This design was run with a modified .lib file in place of the original IHP SG13G2 PDK's. Gate delays, capacitances and power were changed (see the excerpt below), so these are not the results of the original IHP SG13G2. The PDK's .lef, .gds and wire RC files are unchanged.

==> config.mk <==
export PLATFORM = ihp-sg13g2
export DESIGN_NAME = pipeline_hazard_ctrl
export DESIGN_NICKNAME = d
export VERILOG_FILES = /design/src/rtl/pipeline_hazard_ctrl.sv
export SDC_FILE = /design/constraint.sdc
export NUM_CORES = 1
export LEC_CHECK = 0
export BUFFER_PORTS_ARGS = -buffer_cell sg13g2_buf_2
export CORE_MARGIN = 25
export CORE_UTILIZATION = 57
export DETAILED_ROUTE_END_ITERATION = 6
export LIB_FILES = /design/modified/sg13g2_stdcell_typ_1p20V_25C.lib
export PLACE_DENSITY = 0.95
export REMOVE_ABC_BUFFERS = 1
export SYNTH_ARGS = -nofsm -noshare
export SYNTH_HDL_FRONTEND = slang
export SYNTH_SLANG_ARGS = --single-unit
==> constraint.sdc <==
create_clock -name clk -period 5.8 [get_ports clk]
set_clock_uncertainty 0.2 [all_clocks]
set_input_delay 0.58 -clock clk [delete_from_list [all_inputs] [get_ports clk]]
set_output_delay 0.58 -clock clk [all_outputs]
set_load 0.02 [all_outputs]
==> src/rtl/pipeline_hazard_ctrl.sv <==
`default_nettype none
// ============================================================================
// Module   : pipeline_hazard_ctrl
// Brief    : Stall/flush/bubble sequencer for the 5-stage dual-slot VLIW pipe.
// Revision : 1.0  initial release
// ============================================================================
module pipeline_hazard_ctrl #(
    parameter int TIMEOUT = 200,
    parameter int WAIT_W  = 8,
    parameter int CNT_W   = 16
) (
    input  logic             clk,
    input  logic             reset,
    input  logic [2:0]       id_alu_rn,
    input  logic [2:0]       id_alu_rm,
    input  logic [2:0]       id_mem_rn,
    input  logic [2:0]       id_mem_rd,
    input  logic             id_alu_rn_used,
    input  logic             id_alu_rm_used,
    input  logic             id_mem_rn_used,
    input  logic             id_mem_rd_used,
    input  logic             p2_memRead,
    input  logic             p2_mem_regWrite,
    input  logic [2:0]       p2_mem_rd,
    input  logic             branch_taken,
    input  logic             p3_memRead,
    input  logic             p3_memWrite,
    input  logic             mem_ready,
    output logic             pc_write,
    output logic             ifid_write,
    output logic             idex_write,
    output logic             exmem_write,
    output logic             memwb_write,
    output logic             IF_flush,
    output logic             ID_flush,
    output logic             EX_flush,
    output logic             p2_pipeline_stall,
    output logic             mem_req,
    output logic             halted,
    output logic             mem_timeout,
    output logic [CNT_W-1:0] stall_cycles,
    output logic [CNT_W-1:0] flush_events
);

    typedef enum logic [1:0] {
        ST_RUN      = 2'd0,
        ST_MEM_WAIT = 2'd1,
        ST_HALT     = 2'd2
    } state_t;

    localparam logic [WAIT_W-1:0] C_TIMEOUT  = WAIT_W'(TIMEOUT);
    localparam logic [WAIT_W-1:0] C_WAIT_ONE = WAIT_W'(1);
    localparam logic [CNT_W-1:0]  C_CNT_ONE  = CNT_W'(1);
    localparam logic [CNT_W-1:0]  C_CNT_MAX  = '1;

    state_t            r_state;
    logic [WAIT_W-1:0] r_wait_cnt;
    logic [CNT_W-1:0]  r_stall_cnt;
    logic [CNT_W-1:0]  r_flush_cnt;
    logic              r_mem_timeout;

    logic w_mem_access;
    logic w_lu_hazard;
    logic w_advance;
    logic w_flush_event;

    assign w_mem_access = p3_memRead | p3_memWrite;

    // No r0 exemption: a load to r0 still stalls a dependent consumer.
    assign w_lu_hazard = p2_memRead & p2_mem_regWrite &
                         ((id_alu_rn_used & (id_alu_rn == p2_mem_rd)) |
                          (id_alu_rm_used & (id_alu_rm == p2_mem_rd)) |
                          (id_mem_rn_used & (id_mem_rn == p2_mem_rd)) |
                          (id_mem_rd_used & (id_mem_rd == p2_mem_rd)));

    always_comb begin
        pc_write          = 1'b0;
        ifid_write        = 1'b0;
        idex_write        = 1'b0;
        exmem_write       = 1'b0;
        memwb_write       = 1'b0;
        IF_flush          = 1'b0;
        ID_flush          = 1'b0;
        EX_flush          = 1'b0;
        p2_pipeline_stall = 1'b0;
        mem_req           = 1'b0;
        w_advance         = 1'b0;
        w_flush_event     = 1'b0;
        if (!reset) begin
            case (r_state)
                ST_RUN: begin
                    mem_req   = w_mem_access;
                    w_advance = !(w_mem_access && !mem_ready);
                end
                ST_MEM_WAIT: begin
                    mem_req   = 1'b1;
                    w_advance = mem_ready;
                end
                ST_HALT: begin
                    EX_flush = 1'b1;
                end
                default: ;
            endcase

            // Branch wins over a hazard: the hazarding bundle is flushed anyway.
            if (w_advance) begin
                if (branch_taken) begin
                    pc_write      = 1'b1;
                    ifid_write    = 1'b1;
                    idex_write    = 1'b1;
                    exmem_write   = 1'b1;
                    memwb_write   = 1'b1;
                    IF_flush      = 1'b1;
                    ID_flush      = 1'b1;
                    w_flush_event = 1'b1;
                end else if (w_lu_hazard) begin
                    idex_write        = 1'b1;
                    exmem_write       = 1'b1;
                    memwb_write       = 1'b1;
                    p2_pipeline_stall = 1'b1;
                end else begin
                    pc_write    = 1'b1;
                    ifid_write  = 1'b1;
                    idex_write  = 1'b1;
                    exmem_write = 1'b1;
                    memwb_write = 1'b1;
                end
            end
        end
    end

    always_ff @(posedge clk or posedge reset) begin
        if (reset) begin
            r_state       <= ST_RUN;
            r_wait_cnt    <= '0;
            r_stall_cnt   <= '0;
            r_flush_cnt   <= '0;
            r_mem_timeout <= 1'b0;
        end else begin
            case (r_state)
                ST_RUN: begin
                    if (w_mem_access && !mem_ready) begin
                        r_state    <= ST_MEM_WAIT;
                        r_wait_cnt <= C_WAIT_ONE;
                    end
                end
                ST_MEM_WAIT: begin
                    // A ready arriving on the timeout cycle still completes.
                    if (mem_ready) begin
                        r_state    <= ST_RUN;
                        r_wait_cnt <= '0;
                    end else if (r_wait_cnt == C_TIMEOUT) begin
                        r_state       <= ST_HALT;
                        r_mem_timeout <= 1'b1;
                    end else begin
                        r_wait_cnt <= r_wait_cnt + C_WAIT_ONE;
                    end
                end
                ST_HALT: begin
                    r_state <= ST_HALT;
                end
                default: begin
                    r_state <= ST_RUN;
                end
            endcase

            if (!pc_write && (r_stall_cnt != C_CNT_MAX))
                r_stall_cnt <= r_stall_cnt + C_CNT_ONE;
            if (w_flush_event && (r_flush_cnt != C_CNT_MAX))
                r_flush_cnt <= r_flush_cnt + C_CNT_ONE;
        end
    end

    assign halted       = (r_state == ST_HALT);
    assign mem_timeout  = r_mem_timeout;
    assign stall_cycles = r_stall_cnt;
    assign flush_events = r_flush_cnt;

endmodule
`default_nettype wire

==> ihp-sg13g2_excerpts/config.mk <==
# Excerpt of ihp-sg13g2/config.mk
# A value set with ?= is a default, which the design's own settings replace.
export DONT_USE_CELLS += \
sg13g2_lgcp_1 \
sg13g2_sighold \
sg13g2_slgcp_1 \
sg13g2_dfrbp_2
export IO_PLACER_V ?= Metal2
export IO_PLACER_H ?= Metal3
export MIN_ROUTING_LAYER    ?= Metal2
export MAX_ROUTING_LAYER    ?= Metal5
==> ihp-sg13g2_excerpts/tech.lef <==
# Excerpt of ihp-sg13g2/lef/sg13g2_tech.lef
LAYER Metal1
  TYPE ROUTING ;
  DIRECTION HORIZONTAL ;
  PITCH 0.42 ;
  WIDTH 0.16 ;
END Metal1
LAYER Metal2
  TYPE ROUTING ;
  DIRECTION VERTICAL ;
  PITCH 0.48 ;
  WIDTH 0.20 ;
END Metal2
LAYER Metal3
  TYPE ROUTING ;
  DIRECTION HORIZONTAL ;
  PITCH 0.42 ;
  WIDTH 0.20 ;
END Metal3
LAYER Metal4
  TYPE ROUTING ;
  DIRECTION VERTICAL ;
  PITCH 0.48 ;
  WIDTH 0.20 ;
END Metal4
LAYER Metal5
  TYPE ROUTING ;
  DIRECTION HORIZONTAL ;
  PITCH 0.42 ;
  WIDTH 0.20 ;
END Metal5
# Excerpt of ihp-sg13g2/lef/sg13g2_stdcell.lef
SITE CoreSite
  CLASS CORE ;
  SIZE 0.48 BY 3.78 ;
END CoreSite
==> ihp-sg13g2_excerpts/setRC.tcl <==
# Excerpt of ihp-sg13g2/setRC.tcl
# kohm/um and pF/um, for estimates until the routed wires are extracted.
set_layer_rc -layer Metal2 -resistance 2.53519E-03 -capacitance 1.69121E-04
set_layer_rc -layer Metal3 -resistance 1.54329E-03 -capacitance 1.82832E-04
set_layer_rc -layer Metal4 -resistance 6.31424E-04 -capacitance 1.66454E-04
set_layer_rc -layer Metal5 -resistance 6.84051E-04 -capacitance 8.57431E-05
set_wire_rc -signal -resistance 2.07259E-03 -capacitance 1.73072E-04
set_wire_rc -clock -resistance 2.48603E-03 -capacitance 1.44812E-04
==> ihp-sg13g2_excerpts/modified/cells.lib <==
/* modified .lib: these are not the original PDK's values */
/* An excerpt, not the whole library; the values are the modified ones that the flow read. Cells:
   for some kinds of gate, the type with the most instances after synthesis of the first run. It
   also covers part of the worst setup path after layout of the first run. Some of that path's arcs
   have their delay table, with only the index points near the path's slews and loads. Where several
   tables fit an arc's edges, the slowest sets its delay; tables that set no delay on this path are
   left out. The other tables are samples, cut to their first index points. Other cells, attributes
   and tables are omitted. */
/* /design/modified/sg13g2_stdcell_typ_1p20V_25C.lib (modified) */
library (sg13g2_stdcell_typ_1p20V_25C) {
  delay_model : table_lookup;
  capacitive_load_unit (1,pf);
  leakage_power_unit : "1pW";
  time_unit : "1ns";
  voltage_unit : "1V";
  nom_voltage : 1.2;
  power_lut_template (POWER_7x7ds1) {
    variable_1 : input_transition_time;
    variable_2 : total_output_net_capacitance;
  }
  lu_table_template (TIMING_DELAY_7x7ds1) {
    variable_1 : input_net_transition;
    variable_2 : total_output_net_capacitance;
  }
  power_lut_template (passive_POWER_7x1ds1) {
    variable_1 : input_transition_time;
  }
  cell (sg13g2_a21o_1) {
    area : 12.7008;
    pin (X) {
      direction : "output";
      function : "((A1*A2)+B1)";
      max_capacitance : 0.3;
      timing () {
        related_pin : "A2";
        timing_sense : positive_unate;
        timing_type : combinational;
        when : "!B1";
        cell_rise (TIMING_DELAY_7x7ds1) {
          index_1 ("0.0186, 0.0966, 0.174");
          index_2 ("0.001, 0.0234, 0.039");
          values ( \
            "0.109251, 0.200309, 0.256946", \
            "0.152105, 0.243709, 0.300343", \
            "0.183401, 0.276417, 0.333145" \
          );
        }
      }
    }
    pin (A1) {
      direction : "input";
      capacitance : 0.00255453;
      rise_capacitance : 0.00254738;
      fall_capacitance : 0.00256168;
    }
    pin (A2) {
      direction : "input";
      capacitance : 0.0026389;
      rise_capacitance : 0.00268031;
      fall_capacitance : 0.00259748;
    }
    pin (B1) {
      direction : "input";
      capacitance : 0.00247373;
      rise_capacitance : 0.0025342;
      fall_capacitance : 0.00241327;
    }
  }
  cell (sg13g2_a21oi_1) {
    area : 9.072;
    cell_leakage_power : 81.2787;
    pin (Y) {
      direction : "output";
      function : "!((A1*A2)+B1)";
      max_capacitance : 0.3;
    }
    pin (A1) {
      direction : "input";
      capacitance : 0.00283308;
      rise_capacitance : 0.00280676;
      fall_capacitance : 0.0028594;
    }
    pin (A2) {
      direction : "input";
      capacitance : 0.00286652;
      rise_capacitance : 0.00291007;
      fall_capacitance : 0.00282297;
    }
    pin (B1) {
      direction : "input";
      capacitance : 0.00270559;
      rise_capacitance : 0.00277187;
      fall_capacitance : 0.00263932;
    }
  }
  cell (sg13g2_and2_1) {
    area : 9.072;
    cell_leakage_power : 121.097;
    pin (X) {
      direction : "output";
      function : "(A*B)";
      max_capacitance : 0.3;
      timing () {
        related_pin : "A";
        timing_sense : positive_unate;
        timing_type : combinational;
        cell_rise (TIMING_DELAY_7x7ds1) {
          index_1 ("0.0186, 0.0966");
          index_2 ("0.001, 0.0234");
          values ( \
            "0.100109, 0.203974", \
            "0.148716, 0.25405" \
          );
        }
      }
    }
    pin (A) {
      direction : "input";
      capacitance : 0.0019832;
      rise_capacitance : 0.00198461;
      fall_capacitance : 0.00198178;
    }
    pin (B) {
      direction : "input";
      capacitance : 0.00197817;
      rise_capacitance : 0.00201981;
      fall_capacitance : 0.00193654;
    }
  }
  cell (sg13g2_buf_1) {
    area : 7.2576;
    cell_leakage_power : 123.555;
    pin (X) {
      direction : "output";
      function : "A";
      max_capacitance : 0.3;
      timing () {
        related_pin : "A";
        timing_sense : positive_unate;
        timing_type : combinational;
        cell_rise (TIMING_DELAY_7x7ds1) {
          index_1 ("0.3294, 0.6408, 1.263");
          index_2 ("0.001, 0.0234, 0.039");
          values ( \
            "0.244551, 0.372975, 0.452982", \
            "0.316583, 0.458175, 0.537495", \
            "0.41356, 0.579916, 0.659094" \
          );
        }
      }
    }
    pin (A) {
      direction : "input";
      capacitance : 0.00244446;
      rise_capacitance : 0.00247615;
      fall_capacitance : 0.00241277;
    }
  }
  cell (sg13g2_dfrbpq_1) {
    area : 48.9888;
    cell_leakage_power : 285.889;
    pin (Q) {
      direction : "output";
      function : "IQ";
      max_capacitance : 0.3;
      timing () {
        related_pin : "CLK";
        timing_sense : non_unate;
        timing_type : rising_edge;
        cell_rise (TIMING_DELAY_7x7ds1) {
          index_1 ("0.0186, 0.0966");
          index_2 ("0.001, 0.0234");
          values ( \
            "0.200079, 0.283592", \
            "0.24817, 0.332419" \
          );
        }
      }
    }
    pin (CLK) {
      direction : "input";
      capacitance : 0.00232653;
      rise_capacitance : 0.00249425;
      fall_capacitance : 0.00213085;
      internal_power () {
        rise_power (passive_POWER_7x1ds1) {
          index_1 ("0.0186, 0.0966, 0.174");
          values ( \
            "0.0111573, 0.0107671, 0.0107938" \
          );
        }
      }
    }
    pin (D) {
      direction : "input";
      capacitance : 0.00119248;
      rise_capacitance : 0.00118401;
      fall_capacitance : 0.00120096;
    }
    pin (RESET_B) {
      direction : "input";
      capacitance : 0.00427279;
      rise_capacitance : 0.00428114;
      fall_capacitance : 0.00426584;
    }
    ff (IQ,IQN) {
      clear : "RESET_B'";
      clocked_on : "CLK";
      next_state : "D";
    }
  }
  cell (sg13g2_inv_1) {
    area : 5.4432;
    cell_leakage_power : 54.8128;
    pin (Y) {
      direction : "output";
      function : "!(A)";
      max_capacitance : 0.3;
      timing () {
        related_pin : "A";
        timing_sense : negative_unate;
        timing_type : combinational;
        cell_rise (TIMING_DELAY_7x7ds1) {
          index_1 ("0.0186, 0.0966, 0.174");
          index_2 ("0.001, 0.0234, 0.039");
          values ( \
            "0.0308471, 0.127345, 0.192206", \
            "0.0597501, 0.191068, 0.258513", \
            "0.074189, 0.241545, 0.316856" \
          );
        }
      }
      internal_power () {
        related_pin : "A";
        rise_power (POWER_7x7ds1) {
          index_1 ("0.0186, 0.0966");
          index_2 ("0.001, 0.0234, 0.039");
          values ( \
            "0.0026116, 0.00335835, 0.00334808", \
            "0.00261082, 0.00294266, 0.00307452" \
          );
        }
      }
    }
    pin (A) {
      direction : "input";
      capacitance : 0.00275275;
      rise_capacitance : 0.00280243;
      fall_capacitance : 0.00270308;
    }
  }
  cell (sg13g2_mux2_1) {
    area : 18.144;
    cell_leakage_power : 167.511;
    pin (X) {
      direction : "output";
      function : "(!S*A0)+(S*A1)";
      max_capacitance : 0.3;
      timing () {
        related_pin : "A0";
        timing_sense : positive_unate;
        timing_type : combinational;
        cell_rise (TIMING_DELAY_7x7ds1) {
          index_1 ("0.0186, 0.0966");
          index_2 ("0.001, 0.0234, 0.039");
          values ( \
            "0.116644, 0.220909, 0.286447", \
            "0.169077, 0.273834, 0.339514" \
          );
        }
      }
    }
    pin (A0) {
      direction : "input";
      capacitance : 0.00291958;
      rise_capacitance : 0.00296416;
      fall_capacitance : 0.00287498;
    }
    pin (A1) {
      direction : "input";
      capacitance : 0.00302884;
      rise_capacitance : 0.00307325;
      fall_capacitance : 0.00298444;
    }
    pin (S) {
      direction : "input";
      capacitance : 0.00530283;
      rise_capacitance : 0.00535142;
      fall_capacitance : 0.00525423;
    }
  }
  cell (sg13g2_nand2_1) {
    area : 7.2576;
    cell_leakage_power : 81.2456;
    pin (Y) {
      direction : "output";
      function : "!(A*B)";
      max_capacitance : 0.3;
    }
    pin (A) {
      direction : "input";
      capacitance : 0.0023376;
      rise_capacitance : 0.00237139;
      fall_capacitance : 0.00230382;
    }
    pin (B) {
      direction : "input";
      capacitance : 0.00241228;
      rise_capacitance : 0.00250778;
      fall_capacitance : 0.00231676;
    }
  }
  cell (sg13g2_nand4_1) {
    area : 10.8864;
    pin (Y) {
      direction : "output";
      function : "!(A*B*C*D)";
      max_capacitance : 0.3;
      timing () {
        related_pin : "D";
        timing_sense : negative_unate;
        timing_type : combinational;
        cell_fall (TIMING_DELAY_7x7ds1) {
          index_1 ("0.0186, 0.0966, 0.174");
          index_2 ("0.001, 0.0234");
          values ( \
            "0.146833, 0.461775", \
            "0.192565, 0.513273", \
            "0.223905, 0.554782" \
          );
        }
      }
    }
    pin (A) {
      direction : "input";
      capacitance : 0.00232553;
      rise_capacitance : 0.002351;
      fall_capacitance : 0.00230006;
    }
    pin (B) {
      direction : "input";
      capacitance : 0.00243838;
      rise_capacitance : 0.00251665;
      fall_capacitance : 0.00236009;
    }
    pin (C) {
      direction : "input";
      capacitance : 0.00245355;
      rise_capacitance : 0.00254212;
      fall_capacitance : 0.00236497;
    }
    pin (D) {
      direction : "input";
      capacitance : 0.00242947;
      rise_capacitance : 0.00252823;
      fall_capacitance : 0.00233071;
    }
  }
  cell (sg13g2_nor2_1) {
    area : 7.2576;
    cell_leakage_power : 100.337;
    pin (Y) {
      direction : "output";
      function : "!(A+B)";
      max_capacitance : 0.3;
    }
    pin (A) {
      direction : "input";
      capacitance : 0.00261498;
      rise_capacitance : 0.00259047;
      fall_capacitance : 0.00263949;
    }
    pin (B) {
      direction : "input";
      capacitance : 0.00251039;
      rise_capacitance : 0.00257378;
      fall_capacitance : 0.00244699;
    }
  }
  cell (sg13g2_nor3_1) {
    area : 9.072;
    pin (Y) {
      direction : "output";
      function : "!(A+B+C)";
      max_capacitance : 0.3;
      timing () {
        related_pin : "A";
        timing_sense : negative_unate;
        timing_type : combinational;
        cell_rise (TIMING_DELAY_7x7ds1) {
          index_1 ("0.0966, 0.174, 0.3294");
          index_2 ("0.001, 0.0234");
          values ( \
            "0.138159, 0.409028", \
            "0.159126, 0.438322", \
            "0.187149, 0.491427" \
          );
        }
      }
    }
    pin (A) {
      direction : "input";
      capacitance : 0.00258944;
      rise_capacitance : 0.00255431;
      fall_capacitance : 0.00262457;
    }
    pin (B) {
      direction : "input";
      capacitance : 0.00259914;
      rise_capacitance : 0.00259088;
      fall_capacitance : 0.00260742;
    }
    pin (C) {
      direction : "input";
      capacitance : 0.00249293;
      rise_capacitance : 0.00255951;
      fall_capacitance : 0.00242635;
    }
  }
  cell (sg13g2_o21ai_1) {
    area : 9.072;
    cell_leakage_power : 103.845;
    pin (Y) {
      direction : "output";
      function : "!((A1+A2)*B1)";
      max_capacitance : 0.3;
      timing () {
        related_pin : "A1";
        timing_sense : negative_unate;
        timing_type : combinational;
        cell_rise (TIMING_DELAY_7x7ds1) {
          index_1 ("0.0186, 0.0966, 0.174");
          index_2 ("0.001, 0.0234, 0.039");
          values ( \
            "0.0929097, 0.310842, 0.460068", \
            "0.132534, 0.355884, 0.505504", \
            "0.158299, 0.394433, 0.544601" \
          );
        }
      }
    }
    pin (A1) {
      direction : "input";
      capacitance : 0.00252866;
      rise_capacitance : 0.00259813;
      fall_capacitance : 0.00245919;
    }
    pin (A2) {
      direction : "input";
      capacitance : 0.00250545;
      rise_capacitance : 0.00264566;
      fall_capacitance : 0.00236525;
    }
    pin (B1) {
      direction : "input";
      capacitance : 0.00240722;
      rise_capacitance : 0.00247472;
      fall_capacitance : 0.00233973;
    }
  }
  cell (sg13g2_or2_1) {
    area : 9.072;
    cell_leakage_power : 76.9797;
    pin (X) {
      direction : "output";
      function : "(A+B)";
      max_capacitance : 0.3;
      timing () {
        related_pin : "B";
        timing_sense : positive_unate;
        timing_type : combinational;
        cell_rise (TIMING_DELAY_7x7ds1) {
          index_1 ("0.0966, 0.174, 0.3294");
          index_2 ("0.001, 0.0234");
          values ( \
            "0.163229, 0.288578", \
            "0.203729, 0.330671", \
            "0.259728, 0.393228" \
          );
        }
      }
    }
    pin (A) {
      direction : "input";
      capacitance : 0.0025675;
      rise_capacitance : 0.00255767;
      fall_capacitance : 0.00257732;
    }
    pin (B) {
      direction : "input";
      capacitance : 0.002389;
      rise_capacitance : 0.00244292;
      fall_capacitance : 0.00233508;
    }
  }
  cell (sg13g2_xnor2_1) {
    area : 14.5152;
    cell_leakage_power : 223.982;
    pin (Y) {
      direction : "output";
      function : "!(A^B)";
      max_capacitance : 0.3;
      timing () {
        related_pin : "A";
        timing_sense : non_unate;
        timing_type : combinational;
        cell_rise (TIMING_DELAY_7x7ds1) {
          index_1 ("0.0186, 0.0966, 0.174");
          index_2 ("0.001, 0.0234");
          values ( \
            "0.0565719, 0.193872", \
            "0.0852153, 0.227326", \
            "0.103009, 0.256222" \
          );
        }
      }
      internal_power () {
        related_pin : "B";
        rise_power (POWER_7x7ds1) {
          index_1 ("0.0186, 0.0966, 0.174");
          index_2 ("0.001, 0.0234");
          values ( \
            "0.013682, 0.0136252", \
            "0.013102, 0.0133732", \
            "0.0131116, 0.0133972" \
          );
        }
      }
    }
    pin (A) {
      direction : "input";
      capacitance : 0.00556557;
      rise_capacitance : 0.00559843;
      fall_capacitance : 0.00553271;
    }
    pin (B) {
      direction : "input";
      capacitance : 0.00503743;
      rise_capacitance : 0.00505851;
      fall_capacitance : 0.00501634;
    }
  }
}
(results with the modified .lib)
The excerpt's cells in the synthesized netlist of the first run
- cells by type (cell ; count ; area of all instances (µm²)):
    dfrbpq_1 ; 43 ; 2106.5
    inv_1 ; 28 ; 152.4
    xnor2_1 ; 24 ; 348.4
    nand2_1 ; 20 ; 145.2
    nor2_1 ; 18 ; 130.6
    nor3_1 ; 14 ; 127.0
    o21ai_1 ; 14 ; 127.0
    nand4_1 ; 7 ; 76.2
    and2_1 ; 6 ; 54.4
    mux2_1 ; 5 ; 90.7
    or2_1 ; 5 ; 45.4
    buf_1 ; 5 ; 36.3
    a21oi_1 ; 4 ; 36.3
    a21o_1 ; 3 ; 38.1
    types not in the excerpt (16) ; 52 ; 618.6
    all cells ; 248 ; 4133.1

Cell delays on the worst setup path of the routed design of the first run
Extracted parasitics: loads include the wires, and delays are computed at the effective capacitance, not at the whole load.
- path type: reg2reg
- clock arrival at the launching flip-flop: 0.4689 ns
- arc by arc (cell ; pins ; edge in and out ; input wire delay (ns) ; input slew (ns) ; fanout ; load (pF) ; arc delay (ns) ; arrival at the output (ns)):
    dfrbpq_1 ; CLK to Q ; rise to rise ; 0.0000 ; 0.0779 ; 3 ; 0.0163 ; 0.2940 ; 0.7629
    nand4_1 ; D to Y ; rise to fall ; 0.0001 ; 0.0951 ; 4 ; 0.0146 ; 0.3860 ; 1.1490
    or4_1 ; C to X ; fall to fall ; 0.0002 ; 0.3389 ; 5 ; 0.0186 ; 0.6053 ; 1.7545
    nor3_1 ; A to Y ; fall to rise ; 0.0002 ; 0.1872 ; 6 ; 0.0221 ; 0.4262 ; 2.1809
    buf_1 ; A to X ; rise to rise ; 0.0001 ; 0.4202 ; 6 ; 0.0259 ; 0.4104 ; 2.5915
    or2_1 ; B to X ; rise to rise ; 0.0003 ; 0.2103 ; 1 ; 0.0041 ; 0.2346 ; 2.8264
    a21o_1 ; A2 to X ; rise to rise ; 0.0000 ; 0.0637 ; 1 ; 0.0041 ; 0.1466 ; 2.9731
    a22oi_1 ; B1 to Y ; rise to fall ; 0.0000 ; 0.0450 ; 1 ; 0.0022 ; 0.0687 ; 3.0418
- data arrival time: 3.0419 ns
- required time: 5.9219 ns
- path slack: 2.8800 ns

(results with the modified .lib)
==> impl_results.md, run 1 <==
* Reg2reg setup slack at 2.88 ns
* Register area at 0.00211 mm²
* Num rows at 22
* Fin area at 0.00494 mm²
* CTS HTree Levels at 3
* Wire length per cell at 24.3 µm
* Max Clock Freq at 342 MHz
* Starting Density at 0.588
* Hold Path Depth at 2
* Core ar. at 0.00703 mm²
* Hold Violations, Final at 0
* Synth Register Bits at 43
* Most common cell after layout, fill and taps aside: buf_2
* HP Class: in2reg
* Dpl hpwl at 6760 µm
* Slew Viols, Final at 0
* FILL cells at 332
* CP max stage delay at 0.61 ns
* Pwr/cell area at 171 mW/mm²
* Num CTS Buffers at 9
* Pin count of the biggest net entering global routing at 9
* Multi-input gate area at 0.00181 mm²
* Gate count after technology mapping at 248
* 1st-pass router iterations at 4
* Die X at 135 µm
* Routed via count at 1879
* Leakage at 0.141 µW
* Pre-CTS WS at 2.89 ns
* CP endpoint kind: flop
* Status: finished, final reports clean
* Fin crit share at 0.503
* Crit path launch type: flop
* Placed cell areas at 0.00478 mm²
* PortBufs at 70
* First-pass GRT wire length at 12700 µm
* Share of cells above drive strength 1 at 0.251
* Ant diodes at 0
* Crit path time final at 2.92 ns
* RSZ-0062 raised after global routing: no
* End of the worst register-to-register path: stall_cycles[7]
* HP Start: mem_ready
* Crit-path leading delay family: simple AND/OR/NAND/NOR gates
* Syn avg cell area at 16.7 µm²
* Ordered cell list for the critical path: nand4_1, or4_1, nor3_1, buf_1, or2_1, a21o_1, a22oi_1
* DR DRC count at 0
* Initial antenna violation count at 0
* Post-synth top flop: dfrbpq_1
* Buf+Inv Stages, Crit Path at 1
* Total detailed-routing wirelength at 8100 µm
* Number of global-route vias before repair at 1966
* Clk pin slew, worst setup/hold paths at 0.09 ns
* Hold Buf Count CTS at 0
* Final setup viols at 0
* Clock Path Buffers at 2
* Worst reg-to-reg path cell count at 7
* Worst path required time at 5.92 ns
* Worst Hold End: r_state[0]
* Clock latency on the worst-skew pair at 0.48 ns
* Top fanout value on the critical path at 6
* Initial DRC Count at 217
* Max_slew headroom at 0.791
* Max-fanout violation count at 0
* Post-Synthesis Cell Area at 0.00413 mm²
* Internal at 651 µW
* VDD IR max at 0.00205 V
* Die area at 0.0183 mm²
* Ys Warns at 1
* DR vias/cell at 5.63
* Worst-Margin Slew at 0.523 ns
* Post-route ant nets at 0
* Seq/Total Area, Yosys at 0.510
* GPL Wtd Cong at 0.499
* Well Taps at 0
* Root Buffer: buf_4
* Combinational share of power at 0.236
* Final worst setup slack at 2.88 ns
* Total grt overflow at 0
* RR Startpoint: stall_cycles[3]
* Die height at 135 µm
* Seq pwr share at 0.607
* Most frequent cells in the layout: buf_2, dfrbpq_1, inv_1
* GRT Total Usage at 0.0647
* Critical path data arrival time at 3.04 ns
* Psw at 192 µW
* Setup CP Type: reg2reg
* Clock share of power at 0.157
* Clock Sink Count at 43
* Area Growth Syn to Fin at 19.6%
* CTS tree: done
* Sw frac at 0.228
* Max-cap violation count at 0
* Post-cts resize count at 0
* CP max-delay cell: or4_1
* Final nets at 358
* Top Ports at 71
* Synth unique cells at 30
* Post-CTS setup buffer count at 0
* Setup TNS at 0 ns
* Worst hold slack at 0.149 ns
==> per-layer routing <==
layer / routed length [µm] / global-route usage / vias to the layer above
Metal1: - / - / 1022
Metal2: 4750 / 0.177 / 812
Metal3: 3120 / 0.0922 / 45
Metal4: 235 / 0 / 0
Metal5: 0 / 0 / -
==> sequential cells by signal, summed over array words and instances, names as in the netlist <==
register	cells
flush_events	16
mem_timeout	1
r_state	2
r_wait_cnt	8
stall_cycles	16
==> cells by family (layout without fill, tap and decap cells) <==
family / count (synthesis) / count (layout) / share of synthesized area
simple gates: 103 / 103 / 0.230
flops: 43 / 43 / 0.510
compound gates: 26 / 26 / 0.0636
xor+xnor: 35 / 35 / 0.123
mux: 5 / 5 / 0.0219
buf+inv: 36 / 122 / 0.0522
==> power by group through the flow <==
stage               Clock [µW]  Sequential, µW  Combinational (µW)
floorplan                    0             546                92.1
finish                     132             512                 199
CTS                        136             512                 204
detailed placement           0             522                 203
global route               149             517                 219
global placement             0             517                 200
==> synthesized netlist by cell type (6+ instances only) <==
library cell | instances | area share
and2_1 | 6 | 0.013
dfrbpq_1 | 43 | 0.51
inv_1 | 28 | 0.037
nand2_1 | 20 | 0.035
nand2b_1 | 8 | 0.018
nand4_1 | 7 | 0.018
nor2_1 | 18 | 0.032
nor3_1 | 14 | 0.031
nor4_1 | 6 | 0.016
o21ai_1 | 14 | 0.031
xnor2_1 | 24 | 0.084
xor2_1 | 11 | 0.039
==> final cells by class <==
type / instances / share of cell area
sequential: 43 / 0.426
clock buffer: 14 / 0.0338
timing repair buffer: 80 / 0.143
inverter: 28 / 0.0308
multi-input combinational: 169 / 0.366
==> stage by stage <==
step / utilization / power, µW / instances
3_3_place_gp: 0.680 / 717 / 320
3_5_place_dp: 0.680 / 724 / 320
5_1_grt: 0.704 / 886 / 334
2_1_floorplan: - / 638 / 240
4_1_cts: 0.704 / 852 / 334
6_report: 0.704 / 843 / 334
==> worst reg2reg max path, delay by kind of cell, from the launching register on <==
family | cells | stage delay [ns]
simple gates | 4 | 1.66
flops | 1 | 0.29
compound gates | 2 | 0.22
buf+inv | 1 | 0.41
==> worst max-delay path by stage <==
stage                          from          endpoint  slack (ns)  cells past startpoint
global route        stall_cycles[3]   stall_cycles[7]        2.64                      7
floorplan                p3_memRead  flush_events[11]        2.86                      7
finish              stall_cycles[3]   stall_cycles[7]        2.88                      7
detailed placement     p2_mem_rd[1]          pc_write        2.89                      7
global placement       p2_mem_rd[0]        ifid_write        2.98                      7
CTS                    p2_mem_rd[1]          pc_write        2.89                      7
Note: power is estimated with default switching activity, not from simulation.
==> inputs of run 2 (changes only) <==
CORE_UTILIZATION = 53   (was 57)
PLACE_DENSITY = 0.92   (was 0.95)
clock period = 2.69 ns   (was 5.8 ns; I/O delays follow)
(results with the modified .lib)
==> run 2 against run 1 <==
Die area grew 4.7%. Critical path depth is the same. Non-clock buffer count grew 4. Final cell count grew 1.2%. First-iteration DRC count shrank 51%. Core utilization shrank 1.8 points. Global-route usage shrank 0.73 points. Flip-flop and latch count is the same. Total power grew 120%. Critical path type is now in2out. Highest routed layer is now Metal5.
==> impl_results.md, run 2 (same netlist as run 1, synthesis figures left out) <==
* Setup CP Type: in2out
* Routed via count at 1918
* Hold Violations, Final at 0
* CTS HTree Levels at 3
* Total grt overflow at 0
* Max_slew headroom at 0.796
* Dpl hpwl at 6620 µm
* Final setup viols at 0
* Root Buffer: buf_4
* Crit path launch type: input port
* Worst path required time at 2.22 ns
* Max Clock Freq at 388 MHz
* Post-route ant nets at 0
* DR vias/cell at 5.67
* Initial DRC Count at 107
* Power, Total at 1820 µW
* Fin util at 0.686
* RSZ-0062 raised after global routing: no
* Critical path data arrival time at 2.11 ns
* Core ar. at 0.00730 mm²
* Worst hold slack at 0.0356 ns
* PortBufs at 70
* Max-fanout violation count at 0
* Clock Sink Count at 43
* Clock Path Buffers at 2
* Clk pin slew, worst setup/hold paths at 0.08 ns
* Slew Viols, Final at 0
* Num rows at 22
* Setup TNS at 0 ns
* First-pass GRT wire length at 12200 µm
* Most frequent cells in the layout: buf_2, dfrbpq_1, inv_1
* Reg2reg setup slack at 0.28 ns
* GPL Wtd Cong at 0.513
* Share of cells above drive strength 1 at 0.257
* CP endpoint kind: primary output
* HP Class: in2reg
* CP max stage delay at 0.64 ns
* Status: finished, final reports clean
* Initial antenna violation count at 0
* Metal3 Usage GRT at 0.0808
* Ant diodes at 0
* FILL cells at 355
* Ordered cell list for the critical path: dlygate4sd3_1, buf_2, inv_1, a21o_1, inv_1, and2_2, buf_2
* Area Growth Syn to Fin at 21.2%
* Total detailed-routing wirelength at 8080 µm
* Num CTS Buffers at 9
* Pwr/cell area at 363 mW/mm²
* Number of global-route vias before repair at 1890
* Fin crit share at 0.958
* Leakage at 0.155 µW
* Top fanout value on the critical path at 6
* Multi-input gate area at 0.00182 mm²
* Fin area at 0.00501 mm²
* GRT Total Usage at 0.0574
* Placed cell areas at 0.00480 mm²
* Top Ports at 71
* Die X at 138 µm
* Die area at 0.0191 mm²
* Crit path time final at 2.58 ns
* Well Taps at 0
* GRT Max-Usage Layer: Metal2
* Final nets at 362
* CTS tree: done
* Wire length per cell at 23.9 µm
* Metal4 Usage GRT at 0.000706
* 1st-pass router iterations at 4
* Worst-Margin Slew at 0.512 ns
* Clock latency on the worst-skew pair at 0.47 ns
* Die height at 138 µm
* Pin count of the biggest net entering global routing at 9
* DR DRC count at 0
* Routing usage on Metal2 at 0.157
* CP max-delay cell: dlygate4sd3_1
* Post-CTS setup buffer count at 0
* Register area at 0.00211 mm²
* Starting Density at 0.566
* Max-cap violation count at 0
* VDD IR max at 0.00375 V
* Most common cell after layout, fill and taps aside: buf_2
==> run 2: changes by cell type in the layout (fill, tap and decap cells not counted), sizes merged <==
cell	previous run	this run
dlygate4sd3	0	1
buf	94	97
==> run 2: final timing paths <==
kind                                 start               to  cells after the start
max in group asynchronous            reset  stall_cycles[6]                      3
max                              mem_ready         IF_flush                      7
min reg2reg                flush_events[5]  flush_events[5]                      1
min in group asynchronous            reset    r_wait_cnt[2]                      3
max reg2reg                stall_cycles[3]  stall_cycles[3]                      6
min                            p3_memWrite       r_state[0]                      3
==> run 2: power breakdown <==
group          total (µW)  switching [µW]  internal (µW)
Sequential           1100            72.1           1030
Combinational         436             213            223
Clock                 279             125            153
==> run 2: routing by layer <==
layer   part of all wire  routed length [µm]
Metal2              0.60                4850
Metal3              0.38                3100
Metal4             0.016                 132
Metal5           0.00049                   4
==> run 2: area by class of cell <==
type / instances / share of cell area
Clock buffer: 14 / 0.0333
Inverter: 28 / 0.0304
Timing Repair Buffer: 84 / 0.152
Sequential cell: 43 / 0.421
Multi-Input combinational cell: 169 / 0.363
==> run 2: timing repair <==
item / CTS / global route
gates resized for setup: 0 / 4
hold buffers: 1 / 0
endpoints found under the hold margin: 2 / 0
setup endpoints to repair: 0 / 10
==> run 2: through the flow <==
step	cells	setup slack (ns)
finish	338	0.113
CTS	338	0.0778
floorplan	240	0.0601
detailed placement	323	0.133
global placement	323	0.269
global route	338	0.00912
==> run 2: worst max-delay path: cells and delay by family <==
family	cells	cell delay, ns
AO/OA/AOI/OAI	1	0.19
buffers and inverters	5	1.37
AND/OR/NAND/NOR	1	0.28
==> inputs of run 3 (changes only) <==
CORE_MARGIN = default   (was 25)
(results with the modified .lib)
==> run 3 against run 2 <==
Core utilization grew 0.25 points. Non-clock buffer count rose by 2. Worst hold slack better by 0.12 ns. Critical path depth did not move. Worst setup slack worse by 0.035 ns. Sequential share of layout area is 0.15 points lower. Global-route usage is 1.2 points higher. Routed wire length is 6.4% lower. Largest cell class unchanged. Highest routed layer is now Metal4.
==> impl_results.md, run 3 (same netlist as run 1, synthesis figures left out) <==
* Clock Sink Count at 43
* Ant diodes at 0
* Clock share of power at 0.156
* Reg2reg setup slack at 0.25 ns
* Worst path required time at 2.22 ns
* Setup TNS at 0 ns
* Die area at 0.0152 mm²
* Setup CP Type: in2out
* Most common cell after layout, fill and taps aside: buf_2
* Dpl hpwl at 6250 µm
* HP Class: in2reg
* Most frequent cells in the layout: buf_2, dfrbpq_1, inv_1
* Metal3 wire len at 2900 µm
* Clock Path Buffers at 2
* GPL Wtd Cong at 0.528
* Seq pwr share at 0.610
* Total detailed-routing wirelength at 7570 µm
* HP Start: branch_taken
* Psw at 403 µW
* Max Clock Freq at 383 MHz
* Final std cells w/o fill at 340
* Die X at 123 µm
* Combinational share of power at 0.234
* Num CTS Buffers at 9
* Well Taps at 0
* WL Metal4 at 175 µm
* Wire length on Metal2 at 4490 µm
* Routed via count at 1891
* 1st-pass router iterations at 4
* Fin area at 0.00503 mm²
* Sw frac at 0.222
* Leakage at 0.156 µW
* CTS tree: done
* Slew Viols, Final at 0
* Worst reg-to-reg path cell count at 6
* CP endpoint kind: primary output
* PortBufs at 70
* Wire length per cell at 22.3 µm
* Critical path startpoint: mem_ready
* Final setup viols at 0
* Core ar. at 0.00730 mm²
* Clk pin slew, worst setup/hold paths at 0.08 ns
* Fin crit share at 0.971
* Endpoint of the worst setup timing path: ifid_write
* Starting Density at 0.566
* Final nets at 364
* Post-route ant nets at 0
* Pin count of the biggest net entering global routing at 9
* Critical path data arrival time at 2.14 ns
* Die height at 123 µm
* RR Startpoint: stall_cycles[1]
* Initial antenna violation count at 0
* Status: finished, final reports clean
* Worst-Margin Slew at 0.531 ns
* Pwr/cell area at 361 mW/mm²
* Top fanout value on the critical path at 8
* Max-fanout violation count at 0
* Max_slew headroom at 0.788
* Initial DRC Count at 98
* Placed cell areas at 0.00480 mm²
* Crit path time final at 2.61 ns
* End of the worst register-to-register path: stall_cycles[10]
* Inst Count DP at 323
* Number of global-route vias before repair at 1906
* Crit path launch type: input port
* CTS HTree Levels at 3
* Top Ports at 71
* Max-cap violation count at 0
* Clock latency on the worst-skew pair at 0.47 ns
* Total grt overflow at 0
* RSZ-0062 raised after global routing: no
* DR DRC count at 0
* Hold Violations, Final at 0
* Fin util at 0.688
* Root Buffer: buf_4
* Share of cells above drive strength 1 at 0.256
* Area Growth Syn to Fin at 21.6%
* GRT Total Usage at 0.0698
* VDD IR max at 0.00794 V
* Num rows at 22
* First-pass GRT wire length at 12000 µm
* Internal at 1410 µW
* DR vias/cell at 5.56
[run 3: timing repair]
action                     CTS  global route
setup buffers                0             1
hold buffers                 2             0
setup endpoints to repair    0             3
hold endpoints to repair     2             0
resized for setup            0             1
[run 3: critical path, stage by stage]
cell and delay, ns:
dlygate4sd3_1 0.63, buf_2 0.19, inv_1 0.11, a21o_1 0.19, a21oi_2 0.25, buf_8 0.28, buf_2 0.21
[run 3: stage by stage]
step | setup WS, ns | hold WS (ns) | total power, µW
floorplan | 0.0601 | 0.151 | 1380
global placement | 0.316 | 0.142 | 1530
detailed placement | 0.242 | 0.147 | 1550
CTS | 0.0565 | 0.142 | 1820
global route | 0.00777 | 0.138 | 1890
finish | 0.0773 | 0.151 | 1810
[run 3: layout make-up]
cell class | count | area (µm²)
Fill cell | 350 | 2280
Sequential cell | 43 | 2110
Multi-Input combinational cell | 169 | 1810
Timing Repair Buffer | 86 | 789
Clock buffer | 14 | 167
Inverter | 28 | 152
[run 3: worst min path at each step]
stage	depth (start not counted)	slack, ns	to
finish	4	0.15	flush_events[12]
global route	4	0.14	flush_events[12]
floorplan	1	0.15	r_wait_cnt[7]
global placement	1	0.14	flush_events[3]
detailed placement	1	0.15	flush_events[5]
CTS	4	0.14	flush_events[12]
[run 3: power by group through the flow]
stage / combinational (µW) / sequential, µW / clock [µW]
after global placement: 414 / 1120 / 0
final: 425 / 1110 / 282
after detailed placement: 425 / 1120 / 0
after CTS: 427 / 1100 / 292
after floorplan: 198 / 1180 / 0
after global routing: 458 / 1120 / 315
[run 3: routing by layer]
layer | share of wire | GRT usage | vias up
Metal1 | - | - | 1035
Metal2 | 0.59 | 0.193 | 820
Metal3 | 0.38 | 0.0984 | 36
Metal4 | 0.023 | 0 | 0
Metal5 | 0 | 0 | -
